===== src/rtl/instruction_encoder.sv =====
// Streaming RV32I instruction encoder: packs a decoded instruction description into a
// 32-bit word, validating the immediate, and emits it with its byte address.
module instruction_encoder #(
    parameter int          INSTRUCTION_SIZE = 32,
    parameter int          IMMEDIATE_SIZE   = 32,
    parameter int          ADDR_WIDTH       = 12,
    parameter int unsigned BASE_ADDR        = 0
) (
    input  logic                        clk,
    input  logic                        rst_n,
    input  logic                        Flush,
    input  logic                        InValid,
    output logic                        InReady,
    input  logic [2:0]                  Format,
    input  logic [6:0]                  Opcode,
    input  logic [4:0]                  Rd,
    input  logic [4:0]                  Rs1,
    input  logic [4:0]                  Rs2,
    input  logic [2:0]                  Funct3,
    input  logic [6:0]                  Funct7,
    input  logic [IMMEDIATE_SIZE-1:0]   Immediate,
    output logic                        OutValid,
    input  logic                        OutReady,
    output logic [INSTRUCTION_SIZE-1:0] InstructionOut,
    output logic [ADDR_WIDTH-1:0]       AddressOut,
    output logic                        ErrorFlag,
    output logic [1:0]                  ErrorCode,
    output logic [15:0]                 EmitCount
);

    typedef enum logic [2:0] {
        FMT_R = 3'd0,
        FMT_I = 3'd1,
        FMT_S = 3'd2,
        FMT_B = 3'd3,
        FMT_U = 3'd4,
        FMT_J = 3'd5
    } format_t;

    typedef enum logic [1:0] {
        ERR_NONE   = 2'd0,
        ERR_RANGE  = 2'd1,
        ERR_ALIGN  = 2'd2,
        ERR_FORMAT = 2'd3
    } error_t;

    localparam logic [ADDR_WIDTH-1:0] BASE = BASE_ADDR[ADDR_WIDTH-1:0];

    logic signed [IMMEDIATE_SIZE-1:0]   imm;
    logic [INSTRUCTION_SIZE-1:0]        word;
    logic                               range_bad;
    logic                               align_bad;
    error_t                             err;
    logic [ADDR_WIDTH-1:0]              addr_q;
    logic                               accept;
    logic                               transfer;

    assign imm      = Immediate;
    assign InReady  = !Flush && (!OutValid || OutReady);
    assign accept   = InValid && InReady;
    assign transfer = OutValid && OutReady;

    // NOTE: every combinational output gets a default first so no path leaves it unassigned (no latch).
    always_comb begin
        word      = '0;
        range_bad = 1'b0;
        align_bad = 1'b0;
        err       = ERR_NONE;
        case (Format)
            FMT_R: word = {Funct7, Rs2, Rs1, Funct3, Rd, Opcode};
            FMT_I: begin
                word      = {imm[11:0], Rs1, Funct3, Rd, Opcode};
                range_bad = (imm < -2048) || (imm > 2047);
            end
            FMT_S: begin
                word      = {imm[11:5], Rs2, Rs1, Funct3, imm[4:0], Opcode};
                range_bad = (imm < -2048) || (imm > 2047);
            end
            FMT_B: begin
                word      = {imm[12], imm[10:5], Rs2, Rs1, Funct3, imm[4:1], imm[11], Opcode};
                range_bad = (imm < -4096) || (imm > 4095);
                align_bad = imm[0];
            end
            FMT_U: begin
                word      = {imm[31:12], Rd, Opcode};
                align_bad = (imm[11:0] != 12'd0);
            end
            FMT_J: begin
                word      = {imm[20], imm[10:1], imm[11], imm[19:12], Rd, Opcode};
                range_bad = (imm < -1048576) || (imm > 1048575);
                align_bad = imm[0];
            end
            default: err = ERR_FORMAT;
        endcase
        // Illegal format outranks range, which outranks alignment.
        if (err == ERR_NONE) begin
            if (range_bad)      err = ERR_RANGE;
            else if (align_bad) err = ERR_ALIGN;
        end
    end

    // NOTE: state registers use non-blocking assignments so all of them update from pre-edge values.
    always_ff @(posedge clk or negedge rst_n) begin
        if (!rst_n) begin
            OutValid       <= 1'b0;
            InstructionOut <= '0;
            AddressOut     <= BASE;
            addr_q         <= BASE;
            ErrorFlag      <= 1'b0;
            ErrorCode      <= ERR_NONE;
            EmitCount      <= '0;
        end else if (Flush) begin
            OutValid   <= 1'b0;
            AddressOut <= BASE;
            addr_q     <= BASE;
            ErrorFlag  <= 1'b0;
            ErrorCode  <= ERR_NONE;
            EmitCount  <= '0;
        end else begin
            if (transfer && (EmitCount != 16'hFFFF)) begin
                EmitCount <= EmitCount + 16'd1;
            end
            if (accept && (err == ERR_NONE)) begin
                OutValid       <= 1'b1;
                InstructionOut <= word;
                AddressOut     <= addr_q;
                addr_q         <= addr_q + ADDR_WIDTH'(4);
            end else if (transfer) begin
                OutValid <= 1'b0;
            end
            // Erroneous requests are consumed silently; only the first code since clear is kept.
            if (accept && (err != ERR_NONE)) begin
                ErrorFlag <= 1'b1;
                if (!ErrorFlag) begin
                    ErrorCode <= err;
                end
            end
        end
    end

endmodule

===== config.mk =====
export PLATFORM = asap7
export DESIGN_NAME = instruction_encoder
export DESIGN_NICKNAME = d
export VERILOG_FILES = /design/src/rtl/instruction_encoder.sv
export SDC_FILE = /design/constraint.sdc
export NUM_CORES = 1
export LEC_CHECK = 0
export ABC_AREA = 1
export BUFFER_PORTS_ARGS = -buffer_cell BUFx2_ASAP7_75t_R
export CORE_UTILIZATION = 55
export CORNER = WC
export DETAILED_ROUTE_END_ITERATION = 8
export PLACE_DENSITY = 0.83
export SETUP_SLACK_MARGIN = 30.0
export SLEW_MARGIN = 20
export SYNTH_ARGS = -nofsm -noshare
export SYNTH_HDL_FRONTEND = slang
export SYNTH_SLANG_ARGS = --single-unit

===== constraint.sdc =====
# times in ps, capacitances in fF
create_clock -name clk -period 580 [get_ports clk]
set_input_delay 116 -clock clk [delete_from_list [all_inputs] [get_ports clk]]
set_output_delay 116 -clock clk [all_outputs]
set_load 2 [all_outputs]

==> flow_summary.json, run 1 <==
{
  "status": "complete, no violations",
  "p_clk_share_pct": 28.0,
  "p_seq_share_pct": 37.0,
  "dp_hpwl_um": 1160,
  "rsz0062_at_grt": "true",
  "seqCellArea_um2": 27.7,
  "drc_errors": 0,
  "port_buffers": 136,
  "final_util_pct": 69.6,
  "grt_max_degree": 42,
  "grt_pass1_vias": 5041,
  "grtUsageTotal_pct": 10.2,
  "cp.arrival_ps": 593,
  "rows": 41,
  "route.m3.wl_um": 691,
  "postRouteWirelength_um": 1430,
  "multi_input_area_um2": 34.7,
  "synth.area.top_cells": "DFFASRHQNx1 40%, NAND2x1 6.2%, INVx1 5.6%, AND3x1 5.4%, NOR2x1 5.2%",
  "timing.fmax_mhz": 1880,
  "hold_buffers": 0,
  "finalWorstSetupSlack_ps": 48.6,
  "wl_per_cell_um": 1.75,
  "coreArea_um2": 124,
  "vias": 5299,
  "nNetsFinal": 803,
  "ys_seq_elements": 73,
  "gp_congestion": 0.568,
  "diodes": 0,
  "synthMostInstantiatedCell": "INVx1",
  "m2_length_um": 500,
  "yosysWarnings": 1,
  "ys_types": 37,
  "numCtsBuffers": 9,
  "finalPower_mw": 0.294,
  "max_slew_margin_pct": 40.2,
  "clock_sinks": 73,
  "detail_route.iter0.violations": 105,
  "drv_cap": 0,
  "dieArea_um2": 175,
  "r2r_cells": 11,
  "synth_top_area_share_pct": 40.0,
  "critPathLaunchType": "register",
  "ys.flop_type": "DFFASRHQNx1",
  "synth_area_per_cell_um2": 0.134,
  "clk_latency_ps": 91,
  "cts_tree": "built",
  "fillCellCount": 643,
  "vdd_drop_max_uv": 2320,
  "finalHoldViolations": 0,
  "min_period_ps": 531,
  "power_density_nw_per_um2": 3410,
  "r2r_slack_ps": 49,
  "p_sw_mw": 0.103,
  "h-tree-depth": 3,
  "syn_inst": 515,
  "drive_gt1_share_pct": 29.5,
  "setup_viol": 0,
  "grt_pass1_wl_um": 2350,
  "synth_common_cells": "89 x INVx1, 73 x DFFASRHQNx1, 49 x NAND2x1",
  "crit_start": "addr_q[4]",
  "clk_path_buf_depth": 2,
  "fin_crit_sh_pct": 91.6,
  "sw_frac_of_total_pct": 35.0,
  "p_int_mw": 0.190,
  "timing.rr.end": "addr_q[11]",
  "r2r-start": "addr_q[4]",
  "post-place-ws_ps": 24.9,
  "hold_class": "input pin to asynchronous set/reset pin",
  "dr_wl_m4_um": 197,
  "ant_nets": 0,
  "finClkSkew_ps": 7.42,
  "dr.pass1.iters": 4,
  "static-leakage-power_nw": 858,
  "yosysTopAreaCell": "DFFASRHQNx1",
  "critical_path_required_ps": 641,
  "crit_type": "register to register",
  "grt_overflow": 0,
  "die_h_um": 13.2,
  "tightest_slew_ps": 191,
  "crit_path_end": "addr_q[11]",
  "combPwrFrac_pct": 35.0,
  "via_per_inst": 6.48,
  "cp_max_fo": 3,
  "root_buffer": "BUFx4",
  "ys_seq_area_share_pct": 40.0,
  "totalNegativeSetupSlack_ps": 0,
  "syn_to_final_growth_pct": 24.4,
  "slew_violations": 0,
  "path_clk_slew_ps": 35,
  "initial_core_util_pct": 56.0,
  "synthesis.area_um2": 69.2,
  "die_x_um": 13.2,
  "worst_setup_path_end_kind": "register",
  "async_flop_share_pct": 100,
  "ios": 137
}
==> kinds of logic (layout without fill, tap and decap cells) <==
kind of cell	after synthesis	count (layout)	share of synthesized area (%)
flops	73	73	40.0
xor+xnor	9	9	2.08
simple gates	181	181	26.3
buf+inv	119	268	9.79
compound gates	132	132	21.8
other cells	1	73	0.0632
==> worst min path at each step <==
stage | from | endpoint | slack, ps | cells past startpoint
floorplan | addr_q[7] | AddressOut[7] | 80 | 1
global placement | addr_q[7] | AddressOut[7] | 83 | 1
detailed placement | addr_q[9] | AddressOut[9] | 85 | 1
CTS | rst_n | AddressOut[8] | 50 | 1
global route | rst_n | AddressOut[8] | 48 | 1
finish | rst_n | AddressOut[8] | 51 | 1
==> state kept, by name, summed over array words and instances (netlist names) <==
register / count
addr_q: 10
OutValid: 1
EmitCount: 16
AddressOut: 11
InstructionOut: 32
ErrorCode: 2
ErrorFlag: 1
==> cells in the final DEF, fill, tap and decap left out, types with 3 or more instances in the layout <==
| cell | count |
|---|---|
| BUFx2 | 150 |
| INVx1 | 88 |
| DFFASRHQNx1 | 73 |
| TIEHIx1 | 73 |
| NAND2x1 | 49 |
| AND3x1 | 43 |
| NOR2x1 | 41 |
| AO21x1 | 40 |
| OAI21x1 | 27 |
| AOI21x1 | 24 |
| AO22x1 | 13 |
| NAND3x1 | 12 |
| AND2x2 | 10 |
| OAI22x1 | 10 |
| AO221x1 | 10 |
| BUFx4 | 9 |
| XOR2x2 | 8 |
| NOR2x2 | 7 |
| NOR3x1 | 5 |
| NAND2x2 | 4 |
| AO32x1 | 4 |
| BUFx3 | 4 |
| BUFx6f | 4 |
| INVx2 | 3 |
| OR4x1 | 3 |
| BUFx8 | 3 |
==> per-layer routing <==
metal	track usage [%]	vias to the layer above	share of wire (%)
M7	0	-	0
M6	0	0	0
M5	3.44	0	3.1
M4	4.70	59	14
M3	20.0	399	48
M2	22.2	2796	35
M1	-	2045	-
==> what timing repair did <==
action                                  in CTS  in global routing
setup buffers                                0                  5
resized for setup                            0                  0
endpoints found under the setup margin       0                 12
==> cell type report <==
| cell class | count | area share [%] |
|---|---|---|
| clock buffer | 15 | 2.08 |
| clock inverter | 1 | 0.0846 |
| inverter | 94 | 5.03 |
| multi-input combinational | 322 | 40.3 |
| sequential | 73 | 32.1 |
| tap | 82 | 2.78 |
| tie | 73 | 3.71 |
| timing repair buffer | 158 | 13.9 |
==> per-stage QoR <==
step	std cells	hold WS, ps	instance area (um^2)
2_1_floorplan	587	80.3	72.4
3_3_place_gp	794	82.7	83.5
3_5_place_dp	797	84.6	83.9
4_1_cts	813	50.4	85.8
5_1_grt	818	47.8	86.2
6_report	818	51.5	86.2
==> critical path, stage by stage, from the launching register on <==
cell and delay (ps):
DFFASRHQNx1 109, INVx1 37, AND3x1 54, NAND2x1 34, NOR2x1 46, NAND2x2 30
NOR2x1 38, NAND2x1 38, NOR2x1 39, AND2x2 41, OAI21x1 15, OAI21x1 22
==> power groups by stage <==
stage | Clock (mW) | Sequential [mW] | Combinational (mW)
after global placement | 0 | 0.111 | 0.101
after global routing | 0.0875 | 0.109 | 0.109
after detailed placement | 0 | 0.111 | 0.102
final | 0.0823 | 0.109 | 0.103
after CTS | 0.0833 | 0.109 | 0.102
after floorplan | 0 | 0.111 | 0.0669
No activity file was read; power rests on OpenSTA's default activity.
==> run 2: changes to the inputs <==
==> constraint.sdc (replaced) <==
# times in ps, capacitances in fF
create_clock -name clk -period 580 [get_ports clk]
set_input_delay 58 -clock clk [delete_from_list [all_inputs] [get_ports clk]]
set_output_delay 58 -clock clk [all_outputs]
set_load 2 [all_outputs]
==> run 2 against run 1 <==
  * The flow now finishes with violations (negative hold slack)
  * Flip-flop and latch count stayed put
  * Count of clock-buffer cells in the layout is 1 lower
  * Global-route usage is 0.10 points higher
  * Clock skew is 0.82 ps lower
  * Die area stayed put
  * First-iteration DRC count is 38% higher
  * Combinational power hardly changed
  * Wire length is 0.77% higher
  * Worst hold slack worse by 56 ps
  * Clock power is 7.2% lower
==> flow_summary.json, run 2 (synthesized netlist as in run 1, its figures left out) <==
{
  "gp_congestion": 0.553,
  "reg_top3": "InstructionOut: 32 flops, EmitCount: 16 flops, AddressOut: 11 flops",
  "hold_class": "input pin to asynchronous set/reset pin",
  "finClkSkew_ps": 6.60,
  "largest_reg_flops": 32,
  "grt_overflow": 0,
  "worst_setup_path_end_kind": "register",
  "initial_core_util_pct": 56.0,
  "crit_start": "addr_q[4]",
  "critPathLaunchType": "register",
  "rows": 41,
  "rsz0062_at_grt": "true",
  "clock_sinks": 73,
  "drive_gt1_share_pct": 29.1,
  "critical_path_required_ps": 639,
  "die_x_um": 13.2,
  "grt_max_degree": 50,
  "dieArea_um2": 175,
  "syn_to_final_growth_pct": 23.6,
  "dp_hpwl_um": 1170,
  "clk_latency_ps": 91,
  "totalNegativeSetupSlack_ps": 0,
  "r2r_slack_ps": 48,
  "violations": "negative hold slack",
  "cts_tree": "built",
  "max_slew_margin_pct": 26.8,
  "cp_max_fo": 3,
  "h-tree-depth": 3,
  "postRouteWirelength_um": 1440,
  "grtUsageTotal_pct": 10.3,
  "sw_frac_of_total_pct": 35.9,
  "grt_pass1_wl_um": 2380,
  "via_per_inst": 6.52,
  "p_clk_share_pct": 26.6,
  "crit_type": "register to register",
  "cp.arrival_ps": 591,
  "ant_nets": 0,
  "diodes": 0,
  "detail_route.iter0.violations": 145,
  "port_buffers": 136,
  "fin_crit_sh_pct": 91.7,
  "hold_buffers": 0,
  "final_cell_mix": "151 x BUFx2, 88 x INVx1, 73 x DFFASRHQNx1, 73 x TIEHIx1, 49 x NAND2x1",
  "finalHoldViolations": 3,
  "timing.rr.end": "addr_q[11]",
  "numCtsBuffers": 9,
  "r2r-start": "addr_q[4]",
  "vias": 5305,
  "r2r_cells": 11,
  "path_clk_slew_ps": 33,
  "final_util_pct": 69.2,
  "wl_per_cell_um": 1.77,
  "min_period_ps": 532,
  "die_h_um": 13.2,
  "layout_commonest_cell": "BUFx2",
  "finalPower_mw": 0.287,
  "status": "finished with violations",
  "dr.pass1.iters": 4,
  "drc_errors": 0,
  "slew_violations": 0,
  "hold_slack_ps": -4.37,
  "p_seq_share_pct": 37.8,
  "regMostFlops": "InstructionOut",
  "setup_viol": 0,
  "vdd_drop_max_uv": 2270,
  "drv_cap": 0,
  "nNetsFinal": 800,
  "grt_pass1_vias": 5105,
  "p_int_mw": 0.183,
  "combPwrFrac_pct": 35.6,
  "root_buffer": "BUFx4",
  "static-leakage-power_nw": 847,
  "power_density_nw_per_um2": 3360,
  "cts_resized": 0,
  "p_sw_mw": 0.103,
  "tightest_slew_ps": 234,
  "timing.fmax_mhz": 1880,
  "coreArea_um2": 124,
  "clk_path_buf_depth": 2,
  "ios": 137
}
[run 2: cell count changes in the layout (fill, tap and decap cells not counted)]
cell	change
BUFx8	-3
BUFx5	-2
BUFx10	+1
BUFx2	+1
BUFx3	-1
INVx3	-1
INVx5	+1
[run 2: worst max path at each step]
stage | endpoint | slack, ps | cells after the start
2_1_floorplan | EmitCount[6] | 53 | 11
3_3_place_gp | InstructionOut[27] | 56 | 10
3_5_place_dp | addr_q[11] | 44 | 11
4_1_cts | addr_q[11] | 41 | 11
5_1_grt | addr_q[11] | 29 | 11
6_report | addr_q[11] | 48 | 11
[run 2: power groups by stage]
stage                     registers, mW  logic [mW]  clock network, mW
after floorplan                   0.111      0.0669                  0
after global placement            0.111       0.100                  0
after detailed placement          0.111       0.102                  0
after CTS                         0.109       0.102             0.0773
after global routing              0.109       0.108             0.0812
final                             0.109       0.102             0.0764
[run 2: worst max-delay path, cell delays in order (launching register included)]
cell and delay [ps]:
DFFASRHQNx1 110, INVx1 37, AND3x1 53, NAND2x1 32
NOR2x1 45, NAND2x2 30, NOR2x1 37, NAND2x1 38
NOR2x1 37, AND2x2 40, OAI21x1 15, OAI21x1 24
[run 2: repair_timing]
action | 4_1_cts | 5_1_grt
setup endpoints to repair | 0 | 3
endpoints found under the hold margin | 0 | 0
setup buffers | 0 | 4
[run 2: per-layer routing]
layer	global-route usage, %	vias up	wire length [um]	part of all wire (%)
M3	19.8	398	683	47
M6	0	0	0	0
M2	22.9	2798	494	34
M5	3.23	0	53	3.7
M4	5.08	71	213	15
M7	0	-	0	0
M1	-	2038	-	-
[run 2: per-stage QoR]
| step | worst slack (ps) | hold slack [ps] | cells | instance area (um^2) |
|---|---|---|---|---|
| 3_5_place_dp | 43.5 | 84.3 | 795 | 83.7 |
| 5_1_grt | 28.9 | 0.287 | 814 | 85.6 |
| 3_3_place_gp | 56.1 | 82.7 | 793 | 83.4 |
| 4_1_cts | 40.5 | 2.94 | 810 | 85.3 |
| 2_1_floorplan | 53.1 | 29.8 | 587 | 72.4 |
| 6_report | 48.2 | -4.37 | 814 | 85.6 |
[run 2: area by class of cell]
class	instances	area, um^2
Inverter	94	4.33
Fill cell	673	38.1
Sequential cell	73	27.7
Tie cell	73	3.19
Multi-Input combinational cell	322	34.7
Timing Repair Buffer	155	11.6
Clock buffer	14	1.55
Clock inverter	1	0.102
Tap cell	82	2.39
==> run 3: changes to the inputs <==
--- a/config.mk
+++ b/config.mk
@@ -7,8 +7,7 @@
 export LEC_CHECK = 0
-export ABC_AREA = 1
 export BUFFER_PORTS_ARGS = -buffer_cell BUFx2_ASAP7_75t_R
-export CORE_UTILIZATION = 55
+export CORE_UTILIZATION = 54
 export CORNER = WC
 export DETAILED_ROUTE_END_ITERATION = 8
-export PLACE_DENSITY = 0.83
+export PLACE_DENSITY = 0.82
 export SETUP_SLACK_MARGIN = 30.0
==> constraint.sdc (replaced) <==
# times in ps, capacitances in fF
create_clock -name clk -period 580 [get_ports clk]
set_input_delay 29 -clock clk [delete_from_list [all_inputs] [get_ports clk]]
set_output_delay 29 -clock clk [all_outputs]
set_load 2 [all_outputs]
==> run 3 against run 2 <==
  * The flow now finishes without violations
  * Utilization shrank 0.90 points
  * Sequential share of layout area rose by 2.1 points
  * Via count up 1.2%
  * Die area down 4.2%
  * Clock power grew 18%
  * Sequential power is 6% higher
  * Largest cell class unchanged
  * Largest power group unchanged
  * Critical path depth shrank 5
==> flow_summary.json, run 3 <==
{
  "status": "complete, no violations",
  "critPathLaunchType": "register",
  "r2r-start": "EmitCount[3]",
  "cp.arrival_ps": 588,
  "root_buffer": "BUFx4",
  "fillCellCount": 608,
  "path_clk_slew_ps": 33,
  "regMostFlops": "InstructionOut",
  "slew_violations": 0,
  "syn_inst": 488,
  "initial_core_util_pct": 54.9,
  "rsz0062_at_grt": "false",
  "p_seq_share_pct": 37.5,
  "grt_pass1_wl_um": 2320,
  "reg_top3": "InstructionOut: 32 flops, EmitCount: 16 flops, AddressOut: 11 flops",
  "fin_crit_sh_pct": 90.7,
  "hold_class": "input pin to register",
  "cts_resized": 0,
  "timing.fmax_mhz": 1900,
  "die_h_um": 12.9,
  "p_clk_share_pct": 29.3,
  "timing.rr.end": "EmitCount[12]",
  "ys_seq_elements": 73,
  "synth.area.top_cells": "DFFASRHQNx1 43%, OR3x1 7.2%, AO22x1 6.7%, OA21x2 5.4%, INVx1 5.3%",
  "yosysWarnings": 1,
  "port_buffers": 136,
  "ys_seq_area_share_pct": 42.8,
  "r2r_cells": 6,
  "clk_latency_ps": 90,
  "dr.pass1.iters": 3,
  "synth_area_per_cell_um2": 0.132,
  "worst_setup_path_end_kind": "register",
  "vdd_drop_max_uv": 1900,
  "ys_types": 31,
  "die_x_um": 12.9,
  "max_slew_margin_pct": 48.2,
  "critical_path_required_ps": 642,
  "crit_start": "EmitCount[3]",
  "synthesis.area_um2": 64.6,
  "detail_route.iter0.violations": 122,
  "vias": 5371,
  "crit_path_end": "EmitCount[12]",
  "p_sw_mw": 0.0963,
  "coreArea_um2": 118,
  "drive_gt1_share_pct": 37.4,
  "ys.flop_type": "DFFASRHQNx1",
  "diodes": 0,
  "crit_type": "register to register",
  "setup_viol": 0,
  "sw_frac_of_total_pct": 31.4,
  "cts_tree": "built",
  "rows": 40,
  "async_flop_share_pct": 100,
  "p_int_mw": 0.210,
  "synth_top_area_share_pct": 42.8,
  "dieArea_um2": 167,
  "grt_pass1_vias": 4957,
  "min_period_ps": 526,
  "synthMostInstantiatedCell": "INVx1",
  "static-leakage-power_nw": 819,
  "tightest_slew_ps": 166,
  "layout_commonest_cell": "BUFx2",
  "dp_hpwl_um": 1100,
  "ant_nets": 0,
  "final_cell_mix": "152 x BUFx2, 78 x INVx1, 73 x DFFASRHQNx1, 73 x TIEHIx1, 53 x OR3x1",
  "finalHoldViolations": 0,
  "numCtsBuffers": 9,
  "finClkSkew_ps": 5.82,
  "clock_sinks": 73,
  "final_util_pct": 68.3,
  "gp_congestion": 0.581,
  "grtUsageTotal_pct": 10.5,
  "largest_reg_flops": 32,
  "ios": 137,
  "yosysTopAreaCell": "DFFASRHQNx1",
  "h-tree-depth": 3,
  "postRouteWirelength_um": 1430,
  "clk_path_buf_depth": 2,
  "cp_max_fo": 12,
  "grt_overflow": 0,
  "synth_common_cells": "78 x INVx1, 73 x DFFASRHQNx1, 53 x OR3x1",
  "wl_per_cell_um": 1.86,
  "via_per_inst": 6.98,
  "r2r_slack_ps": 54,
  "totalNegativeSetupSlack_ps": 0,
  "power_density_nw_per_um2": 3810,
  "combPwrFrac_pct": 33.2,
  "drv_cap": 0,
  "drc_errors": 0,
  "syn_to_final_growth_pct": 24.5,
  "grt_max_degree": 37,
  "nNetsFinal": 757
}
-- run 3: per-layer routing --
metal  share of wire (%)  wire length, um  GRT usage, %  vias up
M1                     -                -             -     2005
M2                    34              487          22.9     2846
M3                    48              683          20.7      450
M4                    15              215          5.31       70
M5                   3.1               45          3.29        0
M6                     0                0             0        0
M7                     0                0             0        -
-- run 3: power by group through the flow --
| stage | clock [mW] | combinational (mW) | sequential (mW) |
|---|---|---|---|
| floorplan | 0 | 0.0666 | 0.117 |
| global placement | 0 | 0.100 | 0.117 |
| detailed placement | 0 | 0.101 | 0.117 |
| CTS | 0.0902 | 0.102 | 0.115 |
| global route | 0.0946 | 0.107 | 0.116 |
| finish | 0.0899 | 0.102 | 0.115 |
-- run 3: how the worst min path moves through the flow --
stage                     startpoint              to  slack (ps)  cells after the start
final                          Flush   EmitCount[15]           5                      3
after global routing           Flush   EmitCount[15]           4                      3
after detailed placement       rst_n    EmitCount[7]          77                      1
after CTS                      rst_n        OutValid           2                      3
after floorplan                rst_n  AddressOut[10]         0.8                      0
after global placement         rst_n    EmitCount[6]          76                      1
-- run 3: cell families (layout without fill, tap and decap cells) --
kind of cell    after synthesis  count (layout)  synth area share [%]
buf+inv                     122             251                  10.6
compound gates              135             135                  23.7
xor+xnor                      3               3                 0.745
fa+ha+maj                     2               2                 0.406
simple gates                152             152                  21.7
other cells                   1              73                0.0677
flops                        73              73                  42.8
-- run 3: worst max-delay path, cell delays in order, from the launching register on --
cell	delay, ps
DFFASRHQNx1	116
OR5x1	89
OR5x1	93
OAI21x1	76
OR4x1	56
XNOR2x2	38
AND2x2	29
-- run 3: final cells by class --
cell class	count	area, um^2	share of cell area, %
clock buffers	15	2.06	2.56
inverters	78	3.41	4.24
multi-input cells	292	30.1	37.4
flip-flops and latches	73	27.7	34.4
well taps	80	2.33	2.90
tie cells	73	3.19	3.97
repair buffers	158	11.7	14.5
-- run 3: per-stage QoR --
step	hold slack [ps]	area (um^2)	instances	worst slack, ps	power, mW
after floorplan	0.752	67.8	560	80.3	0.183
after global placement	75.9	78.0	748	64.1	0.218
after detailed placement	77.5	78.0	748	58.3	0.219
after CTS	2.04	80.4	768	57.3	0.307
after global routing	4.12	80.5	769	42.3	0.317
final	4.62	80.5	769	53.8	0.307
-- run 3: timing repair --
item,4_1_cts,5_1_grt
setup buffers,0,0
hold endpoints to repair,51,1
hold buffers,5,1
